**src/rtl/blk_f3a87d.sv**
```systemverilog
// blk_f3a87d: producer side of the OCI data-capture-trace interface.
// Packs 2-bit trace symbols LSB-first into 30-bit words. Words leave through a
// valid/ready output register. The block also sequences the end-of-test flags.
// Optional feature macro: LEMONDE_STREIT_OCI_DCT_PARITY_EN adds the registered
// dct_parity output, which is the XOR of the outgoing word.
//
// state  | meaning
// RUN    | accepting symbols, flush on request
// ENDING | no new symbols, draining accumulator and output word
// ENDED  | everything drained, sticky until reset
module blk_f3a87d #(
    parameter int MAX_SYMS = 15
) (
    input  logic        clk,
    input  logic        reset,
    input  logic        sym_valid,
    input  logic [1:0]  sym_data,
    output logic        sym_ready,
    input  logic        flush,
    input  logic        end_req,
    output logic        dct_valid,
    input  logic        dct_ready,
    output logic [29:0] dct_buffer,
    output logic [3:0]  dct_count,
    output logic        test_ending,
    output logic        test_has_ended
`ifdef LEMONDE_STREIT_OCI_DCT_PARITY_EN
    ,
    output logic        dct_parity
`endif
);

    localparam logic [1:0] RUN    = 2'd0;
    localparam logic [1:0] ENDING = 2'd1;
    localparam logic [1:0] ENDED  = 2'd2;

    localparam logic [3:0] MAX_CNT = 4'(MAX_SYMS);

    logic [1:0]  state_q, state_d;
    logic [29:0] acc_buf_q, acc_buf_d;
    logic [3:0]  acc_cnt_q, acc_cnt_d;
    logic        flush_pend_q, flush_pend_d;
    logic        out_valid_q, out_valid_d;
    logic [29:0] out_buf_q, out_buf_d;
    logic [3:0]  out_cnt_q, out_cnt_d;
    logic        out_par_q, out_par_d;

    logic        accept;
    logic        out_free;
    logic        flush_any;
    logic        transfer;
    logic [29:0] sym_shift;
    logic [29:0] new_buf;
    logic [3:0]  new_cnt;

    // Symbols are refused during reset, outside RUN, or while the accumulator is full.
    assign sym_ready = !reset && (state_q == RUN) && (acc_cnt_q < MAX_CNT);

    // Accumulate this cycle's symbol and decide whether the word moves to the output register.
    always_comb begin
        accept    = sym_valid && sym_ready;
        out_free  = !out_valid_q || dct_ready;
        sym_shift = 30'(sym_data) << {acc_cnt_q, 1'b0};
        new_buf   = accept ? (acc_buf_q | sym_shift) : acc_buf_q;
        new_cnt   = acc_cnt_q + {3'b000, accept};
        // ENDING behaves as a permanently pending flush.
        flush_any = (flush && (state_q == RUN)) || flush_pend_q || (state_q == ENDING);
        transfer  = out_free && ((new_cnt == MAX_CNT) || (flush_any && (new_cnt != 4'd0)));
    end

    // Next-state for the accumulator, the pending flush and the output word.
    always_comb begin
        acc_buf_d    = new_buf;
        acc_cnt_d    = new_cnt;
        flush_pend_d = flush_pend_q;
        out_valid_d  = out_valid_q;
        out_buf_d    = out_buf_q;
        out_cnt_d    = out_cnt_q;
        out_par_d    = out_par_q;
        if (transfer) begin
            acc_buf_d    = 30'd0;
            acc_cnt_d    = 4'd0;
            flush_pend_d = 1'b0;
            out_valid_d  = 1'b1;
            out_buf_d    = new_buf;
            out_cnt_d    = new_cnt;
            out_par_d    = ^new_buf;
        end else begin
            // An empty flush is dropped; a blocked one waits for the output register.
            if (flush && (state_q == RUN) && (new_cnt != 4'd0)) begin
                flush_pend_d = 1'b1;
            end
            if (dct_ready) begin
                out_valid_d = 1'b0;
            end
        end
    end

    // End-of-test sequencing; ENDED is left only through reset.
    always_comb begin
        state_d = state_q;
        case (state_q)
            RUN: begin
                if (end_req) begin
                    // Nothing left to drain: finish immediately.
                    if ((new_cnt == 4'd0) && !flush_pend_q && out_free) begin
                        state_d = ENDED;
                    end else begin
                        state_d = ENDING;
                    end
                end
            end
            ENDING: begin
                if ((acc_cnt_q == 4'd0) && !flush_pend_q && out_free) begin
                    state_d = ENDED;
                end
            end
            ENDED:   state_d = ENDED;
            default: state_d = RUN;
        endcase
    end

    // State registers; reset throws away any partial or unconsumed word.
    always_ff @(posedge clk or posedge reset) begin
        if (reset) begin
            state_q      <= RUN;
            acc_buf_q    <= 30'd0;
            acc_cnt_q    <= 4'd0;
            flush_pend_q <= 1'b0;
            out_valid_q  <= 1'b0;
            out_buf_q    <= 30'd0;
            out_cnt_q    <= 4'd0;
            out_par_q    <= 1'b0;
        end else begin
            state_q      <= state_d;
            acc_buf_q    <= acc_buf_d;
            acc_cnt_q    <= acc_cnt_d;
            flush_pend_q <= flush_pend_d;
            out_valid_q  <= out_valid_d;
            out_buf_q    <= out_buf_d;
            out_cnt_q    <= out_cnt_d;
            out_par_q    <= out_par_d;
        end
    end

    assign dct_valid      = out_valid_q;
    assign dct_buffer     = out_buf_q;
    assign dct_count      = out_cnt_q;
    assign test_ending    = (state_q == ENDING);
    assign test_has_ended = (state_q == ENDED);

`ifdef LEMONDE_STREIT_OCI_DCT_PARITY_EN
    assign dct_parity = out_par_q;
`else
    logic unused_par;
    assign unused_par = out_par_q;
`endif

endmodule
```
**config.mk**
```make
export PLATFORM = asap7
export DESIGN_NAME = blk_f3a87d
export DESIGN_NICKNAME = d
export VERILOG_FILES = /design/src/rtl/blk_f3a87d.sv
export SDC_FILE = /design/constraint.sdc
export NUM_CORES = 1
export LEC_CHECK = 0
export BUFFER_PORTS_ARGS = -buffer_cell BUFx2_ASAP7_75t_R
export CAP_MARGIN = 5
export CORE_UTILIZATION = 55
export CORNER = BC
export DETAILED_ROUTE_END_ITERATION = 6
export HOLD_SLACK_MARGIN = 10.0
export PLACE_DENSITY = 0.77
export SYNTH_ARGS = -nofsm -noshare
export SYNTH_HDL_FRONTEND = slang
export SYNTH_SLANG_ARGS = --single-unit
```
**constraint.sdc**
```tcl
# times in ps, capacitances in fF
create_clock -name clk -period 410 [get_ports clk]
set_clock_uncertainty 15 [all_clocks]
set_input_delay 0 -clock clk [delete_from_list [all_inputs] [get_ports clk]]
set_output_delay 0 -clock clk [all_outputs]
set_load 10 [all_outputs]
```
==> impl_metrics.toml, run 1 <==
[timing]
fin_crit_ps = 311
worstMarginPinSlew_ps = 159
maxClockFrequency_mhz = 3220
hold_slack_ps = 12.2
setup_ws_ps = 99.5
rsz0062_at_grt = "no"
finalHoldViolations = 0
post-route-period-util = 0.757
worst_slew_margin_rel = 0.503
tns_ps = 0
setup_viol = 0
drv_slew = 0

[global_routing]
grt_pass1_vias = 3243
grt_pass1_wl_um = 1540
grt_use_m2 = 0.201
m3_usage = 0.178
groute.usage.overall = 0.0877
grt_max_degree = 74
use_m4 = 0.0263
overflow = 0
busiest_layer = "M2"

[synth]
synthTopCellsByArea = "DFFASRHQNx1 54%, OA21x2 13%, OAI21x1 8.1%"
avgSynthCellArea_um2 = 0.155
synth_seq_cells = 72
synthFlopType = "DFFASRHQNx1"
synth_top_area_cell = "DFFASRHQNx1"
yosysSeqAreaShare = 0.539
yosysWarnings = 1
synth_top_area_share = 0.539
async_flop_share = 1.00
netlist_area_um2 = 50.7
yosysUniqueCellTypes = 28
synthCells = 326

[place]
pre_cts_slack_ps = 117
dpl.hpwl_um = 609
io_buffers = 45
gp_congestion = 0.566

[drt]
firstDrtPassIters = 4
wl_m4_um = 98
drc_errors = 0
via_count = 3535
wl_m2_um = 331
wl_m3_um = 475
postRouteAntennaNets = 0
wl_per_cell_um = 1.70
wl_um = 932
vias_per_cell = 6.46
drt_iter0_drc = 82

[floorplanning]
core_area_um2 = 90.3
io-pin-count = 46
die_w_um = 11.6
start_util = 0.561
fp-row-count = 35
die_h_um = 11.6
dieArea_um2 = 134

[cts]
cts_setup_buffers = 0
clk_latency_ps = 47
cts_buffer_depth = 2
cts.sinks = 72
numCtsBuffers = 9
cts_tree = "done"
htree_levels = 3
cts.reportedPaths.clkPinSlew_ps = 27
cts_root_buffer = "BUFx2"

[finish]
drive_gt1_frac = 0.377
nets = 480
nFillCells = 450
syn_to_final_growth_pct = 22.0
antennaDiodeCount = 0

[min_path]
hold_class = "input pin to flip-flop"
hold_path_depth = 6
hold_end = "acc_buf_q[16]"
hp-start = "sym_data[0]"

[pwr]
power_mw = 1.38
power_frac_comb = 0.594
p_sw_frac = 0.482
clkPwrFrac = 0.126
p_int_mw = 0.713
ir_drop_v = 0.00704
power_density_nw_per_um2 = 22300
seqPwrFrac = 0.280
power_leakage_nw = 28.5
p_sw_mw = 0.665

[critical_path]
crit_arrival_ps = 339
worst_setup_path_start_kind = "flip-flop"
r2r-start = "state_q[1]"
reg2reg_depth = 6
worst_ep_required_time_ps = 438
cp-end-kind = "flip-flop"
r2r-end = "dct_buffer[17]"
critPathMaxFanout = 35
ff2ff_setup_slack_ps = 99
critical_path_class = "flip-flop to flip-flop"

[run]
drv_cap = 0

[outcome]
status = "completed"
-- power groups by stage --
stage / logic, mW / clock network [mW] / registers, mW
6_report: 0.819 / 0.173 / 0.386
3_3_place_gp: 0.791 / 0 / 0.391
3_5_place_dp: 0.796 / 0 / 0.393
4_1_cts: 0.819 / 0.174 / 0.385
2_1_floorplan: 0.717 / 0 / 0.377
5_1_grt: 0.849 / 0.183 / 0.390
-- synth_stat cells (3+ instances only) --
cell type and number:
BUFx6f 3, BUFx2 11, BUFx3 3, OAI21x1 35, OR4x1 8, OR5x1 7, AO21x1 3, AND2x2 7
DFFASRHQNx1 72, OR3x1 8, NOR2x1 35, OA21x2 63, BUFx4f 4, INVx1 47
-- worst max-delay path: stages, from the launching register on --
cell	delay (ps)
DFFASRHQNx1	69
NAND2x2	36
OR3x2	25
AOI211x1	17
OR2x2	62
BUFx6f	38
OA21x2	26
-- stage by stage --
step / cells / instance area, um^2 / utilization
detailed placement: 495 / 57.5 / 0.637
floorplan: 397 / 53.8 / -
CTS: 547 / 61.8 / 0.684
global route: 547 / 61.8 / 0.684
global placement: 495 / 57.5 / 0.637
finish: 547 / 61.8 / 0.684
-- sequential cells by signal (all words and copies together) (netlist names) --
name	cells
acc_buf_q	30
flush_pend_q	1
dct_count	4
state_q	2
dct_valid	1
dct_buffer	30
acc_cnt_q	4
-- cell usage in the layout, fill, tap and decap left out, types with 2 or more instances in the layout --
master,n
BUFx2,90
DFFASRHQNx1,72
TIEHIx1,72
OA21x2,63
INVx1,46
OAI21x1,35
NOR2x1,35
OR3x1,8
OR4x1,8
OR5x1,7
AND2x2,7
BUFx8,4
AO21x1,3
BUFx3,3
AND4x1,2
AOI211x1,2
OR2x2,2
NAND3x1,2
AOI21x1,2
OA211x2,2
-- worst max-delay path by stage --
stage                           from  cells after the start        endpoint
after global placement    state_q[1]                      6  dct_buffer[19]
final                     state_q[1]                      6  dct_buffer[17]
after CTS                 state_q[1]                      6  dct_buffer[18]
after floorplan                reset                      5    dct_count[1]
after detailed placement  state_q[1]                      6  dct_buffer[18]
after global routing      state_q[1]                      6  dct_buffer[18]
-- layout make-up --
type / count / area, um^2 / share of cell area
Clock inverter: 3 / 0.262 / 0.00425
Sequential cell: 72 / 27.3 / 0.442
Multi-Input combinational cell: 185 / 19.3 / 0.312
Inverter: 47 / 2.07 / 0.0335
Timing Repair Buffer: 85 / 6.31 / 0.102
Tap cell: 70 / 2.04 / 0.0330
Tie cell: 72 / 3.15 / 0.0510
Clock buffer: 13 / 1.36 / 0.0219
-- layer usage --
metal / up-vias / share of wire
M1: 1302 / -
M2: 1939 / 0.36
M3: 256 / 0.51
M4: 38 / 0.11
M5: 0 / 0.029
M6: 0 / 0
M7: - / 0
-- kinds of logic after synthesis --
family          Yosys count  share of synthesized area
xor+xnor                  1                    0.00317
other cells               1                   0.000864
compound gates          108                      0.233
buf+inv                  68                     0.0794
simple gates             76                      0.145
flops                    72                      0.539
-- what timing repair did --
action,in CTS,in global routing
endpoints found under the hold margin,141,0
gates resized for setup,0,0
hold buffers,36,0
No activity file was read; power rests on OpenSTA's default activity.
==> inputs of run 2 (changes only) <==
Settings changed: ABC_AREA set to 1.
Clock period 410 ps to 320 ps, I/O delays scaled along.
==> run 2 against run 1 <==
- utilization shrank 2.3 points
- flip-flop and latch count is the same
- register-to-register slack lost 77 ps
- synthesized cell count grew 21%
- combinational power shrank 97%
- area after synthesis grew 16%
- fmax grew 4.4%
- critical path type unchanged
==> impl_metrics.toml, run 2 <==
[cts]
cts_setup_buffers = 0
htree_levels = 3
holdBufCountCts = 29
cts_buffer_depth = 2
cts.reportedPaths.clkPinSlew_ps = 27
clk_latency_ps = 48
cts.sinks = 72
numCtsBuffers = 9
cts_resized = 0
cts_root_buffer = "BUFx2"
cts_tree = "done"

[pwr]
seqPwrFrac = 0.484
clkPwrFrac = 0.460
ir_drop_v = 0.00298
power_frac_comb = 0.056
p_sw_frac = 0.313
p_sw_mw = 0.145
power_leakage_nw = 40.7
power_density_nw_per_um2 = 6610
p_int_mw = 0.318

[floorplanning]
core_area_um2 = 106
die_h_um = 12.4
fp-row-count = 38
dieArea_um2 = 153
start_util = 0.557
io-pin-count = 46
die_w_um = 12.4

[min_path]
hold_class = "input pin to flip-flop"
hp-start = "flush"
hold_end = "dct_count[0]"
hold_path_depth = 9

[critical_path]
critPathMaxFanout = 33
worst_setup_path_start_kind = "flip-flop"
startpoint = "acc_cnt_q[1]"
cp-end-kind = "flip-flop"
reg2reg_depth = 9
critical_path_class = "flip-flop to flip-flop"
crit_arrival_ps = 326
r2r-start = "acc_cnt_q[1]"
r2r-end = "dct_buffer[12]"
worst_ep_required_time_ps = 348
ff2ff_setup_slack_ps = 23

[timing]
drv_slew = 0
setup_viol = 0
maxClockFrequency_mhz = 3360
hold_slack_ps = 11.3
worstMarginPinSlew_ps = 230
tns_ps = 0
setup_ws_ps = 22.5
finalHoldViolations = 0
post-route-period-util = 0.930
rsz0062_at_grt = "no"
fin_crit_ps = 297
worst_slew_margin_rel = 0.282

[place]
gp_congestion = 0.565
dpl.hpwl_um = 714
pre_cts_slack_ps = 53.8
io_buffers = 45

[drt]
drt_iter0_drc = 82
drc_errors = 0
wl_per_cell_um = 1.65
firstDrtPassIters = 4
vias_per_cell = 6.01
wl_um = 1020
postRouteAntennaNets = 0
via_count = 3724

[synth]
synth_most_common_cell = "DFFASRHQNx1"
yosysWarnings = 1
avgSynthCellArea_um2 = 0.149
synthSimpleGateAreaFrac = 0.294
synth_top_area_share = 0.463
synth_seq_cells = 72
synth-compound-area-share = 0.148
async_flop_share = 1.00
synthTopCellsByArea = "DFFASRHQNx1 46%, OAI21x1 12%, NAND3x1 9.0%"
synth_common_cells = "72 x DFFASRHQNx1, 63 x INVx1, 61 x OAI21x1"
netlist_area_um2 = 59.0
synth_top_area_cell = "DFFASRHQNx1"
synthAdderAreaFrac = 0
yosysSeqAreaShare = 0.463
synth_xor_xnor_area_share = 0.00816
synthCells = 395
synth_comb_area_leader = "simple AND/OR/NAND/NOR gates"
yosysUniqueCellTypes = 24
synthFlopType = "DFFASRHQNx1"

[finish]
nets = 548
antennaDiodeCount = 0
mostFrequentLayoutCell = "BUFx2"
mostFrequentLayoutCells = "83 x BUFx2, 72 x DFFASRHQNx1, 72 x TIEHIx1"
syn_to_final_growth_pct = 18.6
drive_gt1_frac = 0.287
fin_util = 0.661
nFillCells = 544

[global_routing]
grt_pass1_vias = 3655
groute.usage.overall = 0.0871
grt_max_degree = 73
overflow = 0
grt_pass1_wl_um = 1700

[run]
drv_cap = 0

[outcome]
status = "completed"
==> run 2: cell types whose count changed after synthesis, moves of 8 or more <==
cell     before  now
OAI21x1      35   61
NOR2x1       35   15
OA21x2       63    3
OR3x1         8    0
AND2x2        7   32
NAND3x1       2   33
NAND2x1       0   53
AND2x4        0   10
INVx1        47   63
==> run 2: power groups by stage <==
| stage | clock network, mW | logic [mW] | registers (mW) |
|---|---|---|---|
| floorplan | 0 | 0.0157 | 0.232 |
| global placement | 0 | 0.0201 | 0.232 |
| detailed placement | 0 | 0.0202 | 0.232 |
| CTS | 0.214 | 0.0254 | 0.224 |
| global route | 0.225 | 0.0277 | 0.224 |
| finish | 0.213 | 0.0259 | 0.224 |
==> run 2: how the worst max path moves through the flow <==
| stage | end | depth (start not counted) |
|---|---|---|
| 2_1_floorplan | acc_buf_q[24] | 9 |
| 3_3_place_gp | acc_buf_q[29] | 8 |
| 3_5_place_dp | acc_buf_q[1] | 9 |
| 4_1_cts | acc_buf_q[0] | 9 |
| 5_1_grt | acc_buf_q[17] | 9 |
| 6_report | dct_buffer[12] | 9 |
==> run 2: cells by family after synthesis <==
family	count (synthesis)
XOR/XNOR	3
AND/OR/NAND/NOR	158
flip-flops	72
AO/OA/AOI/OAI	76
buffers and inverters	85
other	1
==> run 2: layout make-up <==
class                   instances  area, um^2  share of cell area
inverters                      64        2.84              0.0406
multi-input cells             237        26.5               0.379
tie cells                      72        3.15              0.0450
clock buffers                  11        1.12              0.0160
clock inverters                 4       0.321             0.00458
flip-flops and latches         72        27.3               0.390
well taps                      76        2.22              0.0317
repair buffers                 84        6.50              0.0929
==> run 2: critical path: stages (launching register included) <==
cell,delay (ps)
DFFASRHQNx1,68
NOR2x2,20
NAND2x2,18
NAND3x2,13
BUFx2,21
XOR2x2,27
OAI21x1,13
BUFx6f,25
NAND3x1,29
NAND2x1,8
==> run 2: layer usage <==
metal  share of wire  routed length [um]  global-route usage  vias up
M7                 0                   0                   0        -
M6                 0                   0                   0        0
M5             0.033                  34              0.0263        0
M4             0.082                  84              0.0325       34
M3              0.50                 515               0.176      173
M2              0.38                 385               0.194     2077
M1                 -                   -                   -     1440
==> run 2: per-stage QoR <==
stage          power (mW)  std cells  area [um^2]
2_1_floorplan       0.248        466         62.1
3_3_place_gp        0.252        576         66.4
3_5_place_dp        0.252        576         66.4
4_1_cts             0.463        620         70.0
5_1_grt             0.477        620         70.0
6_report            0.463        620         70.0
==> inputs of run 3 (changes only) <==
Settings changed: CORE_ASPECT_RATIO set to 0.9, REMOVE_ABC_BUFFERS set to 1.
==> run 3 against run 2 <==
- register-to-register slack better by 15 ps
- critical endpoint is now dct_count[2]
- final area is 1.0% lower
- power down 1.4%
- non-clock buffer count down 5
- clock-buffer cell count decreased by 1
- sequential power barely moved
- utilization fell by 0.49 points
- worst hold slack gained 0.69 ps
==> impl_metrics.toml, run 3 (same netlist as run 2, synthesis figures left out) <==
[outcome]
status = "completed"

[cts]
numCtsBuffers = 9
htree_levels = 3
clk_latency_ps = 46
cts_setup_buffers = 0
cts.reportedPaths.clkPinSlew_ps = 17
cts_tree = "done"
cts.sinks = 72
cts_root_buffer = "BUFx4"
cts_buffer_depth = 2

[pwr]
power_mw = 0.457
power_density_nw_per_um2 = 6590
power_leakage_nw = 39.7
ir_drop_v = 0.00325

[critical_path]
crit_arrival_ps = 300
critPathMaxFanout = 25
r2r-end = "dct_count[2]"
r2r-start = "state_q[1]"
critical_path_class = "flip-flop to flip-flop"
reg2reg_depth = 9
ff2ff_setup_slack_ps = 38
cp-end-kind = "flip-flop"
worst_setup_path_start_kind = "flip-flop"
worst_ep_required_time_ps = 338

[global_routing]
grt_pass1_wl_um = 1610
grt_max_degree = 73
groute.usage.overall = 0.0814
overflow = 0
grt_pass1_vias = 3517

[drt]
firstDrtPassIters = 4
wl_per_cell_um = 1.55
wl_um = 946
postRouteAntennaNets = 0
via_count = 3655
drt_iter0_drc = 54
vias_per_cell = 5.98
drc_errors = 0

[finish]
nets = 543
final-seq-area_um2 = 27.3
fin_util = 0.656
mostFrequentLayoutCells = "72 x DFFASRHQNx1, 72 x TIEHIx1, 72 x BUFx2"
multiInputGateArea_um2 = 26.5
syn_to_final_growth_pct = 17.4
antennaDiodeCount = 0
nFillCells = 563
final_cells = 611
drive_gt1_frac = 0.280

[min_path]
hold_class = "input pin to flip-flop"
hp-start = "flush"
hold_end = "flush_pend_q"
hold_path_depth = 8

[timing]
maxClockFrequency_mhz = 3540
worst_slew_margin_rel = 0.276
setup_ws_ps = 37.7
post-route-period-util = 0.882
rsz0062_at_grt = "no"
setup_viol = 0
tns_ps = 0
drv_slew = 0
fin_crit_ps = 282
worstMarginPinSlew_ps = 232
finalHoldViolations = 0

[floorplanning]
dieArea_um2 = 153
io-pin-count = 46
die_h_um = 11.8
fp-row-count = 36
start_util = 0.559
die_w_um = 12.9
core_area_um2 = 106

[place]
pre_cts_slack_ps = 48.9
io_buffers = 45
gp_congestion = 0.530
dp.cells = 570
dpl.hpwl_um = 641

[run]
drv_cap = 0
## run 3: per-layer routing
layer / track usage / up-vias / wire [um]
M7: 0 / - / 0
M6: 0 / 0 / 0
M5: 0.0296 / 0 / 35
M4: 0.0218 / 39 / 73
M3: 0.168 / 155 / 478
M2: 0.180 / 2031 / 358
M1: - / 1430 / -
## run 3: final cells by class
type,instances,share of cell area
Clock buffer,10,0.0143
Inverter,64,0.0411
Multi-Input combinational cell,237,0.383
Timing Repair Buffer,79,0.0857
Tie cell,72,0.0455
Tap cell,72,0.0303
Clock inverter,5,0.00589
Sequential cell,72,0.394
## run 3: worst max-delay path: stages (launching register included)
cell and delay [ps]:
DFFASRHQNx1 56, NAND2x1 21, NOR2x1 19, NAND3x2 23
BUFx2 20, XOR2x2 21, AOI21x1 12, BUFx3 31
OAI21x1 15, NAND2x1 13
## run 3: timing repair
action | 4_1_cts | 5_1_grt
gates resized for setup | 0 | 0
hold buffers | 26 | 0
hold endpoints to repair | 140 | 0
## run 3: report_power, final
group | switching, mW | internal, mW | leakage, nW
Sequential | 0.00000000000000000756 | 0.225 | 8.05
Combinational | 0.0193 | 0.00649 | 30.6
Clock | 0.125 | 0.0805 | 1.02
Total | 0.145 | 0.312 | 39.7
## run 3: metrics by stage
stage	hold WS (ps)	cell area [um^2]
after floorplan	-12.7	59.8
after global placement	0.135	66.0
after detailed placement	0.467	66.0
after CTS	10.2	69.3
after global routing	12.7	69.3
final	12.0	69.3
## run 3: how the worst max path moves through the flow
stage	from	to	slack [ps]	cells past startpoint
2_1_floorplan	dct_valid	flush_pend_q	-202	5
3_3_place_gp	state_q[1]	flush_pend_q	54	8
3_5_place_dp	state_q[1]	flush_pend_q	49	9
4_1_cts	acc_cnt_q[1]	dct_buffer[8]	43	9
5_1_grt	state_q[1]	dct_buffer[8]	29	9
6_report	state_q[1]	dct_count[2]	38	9
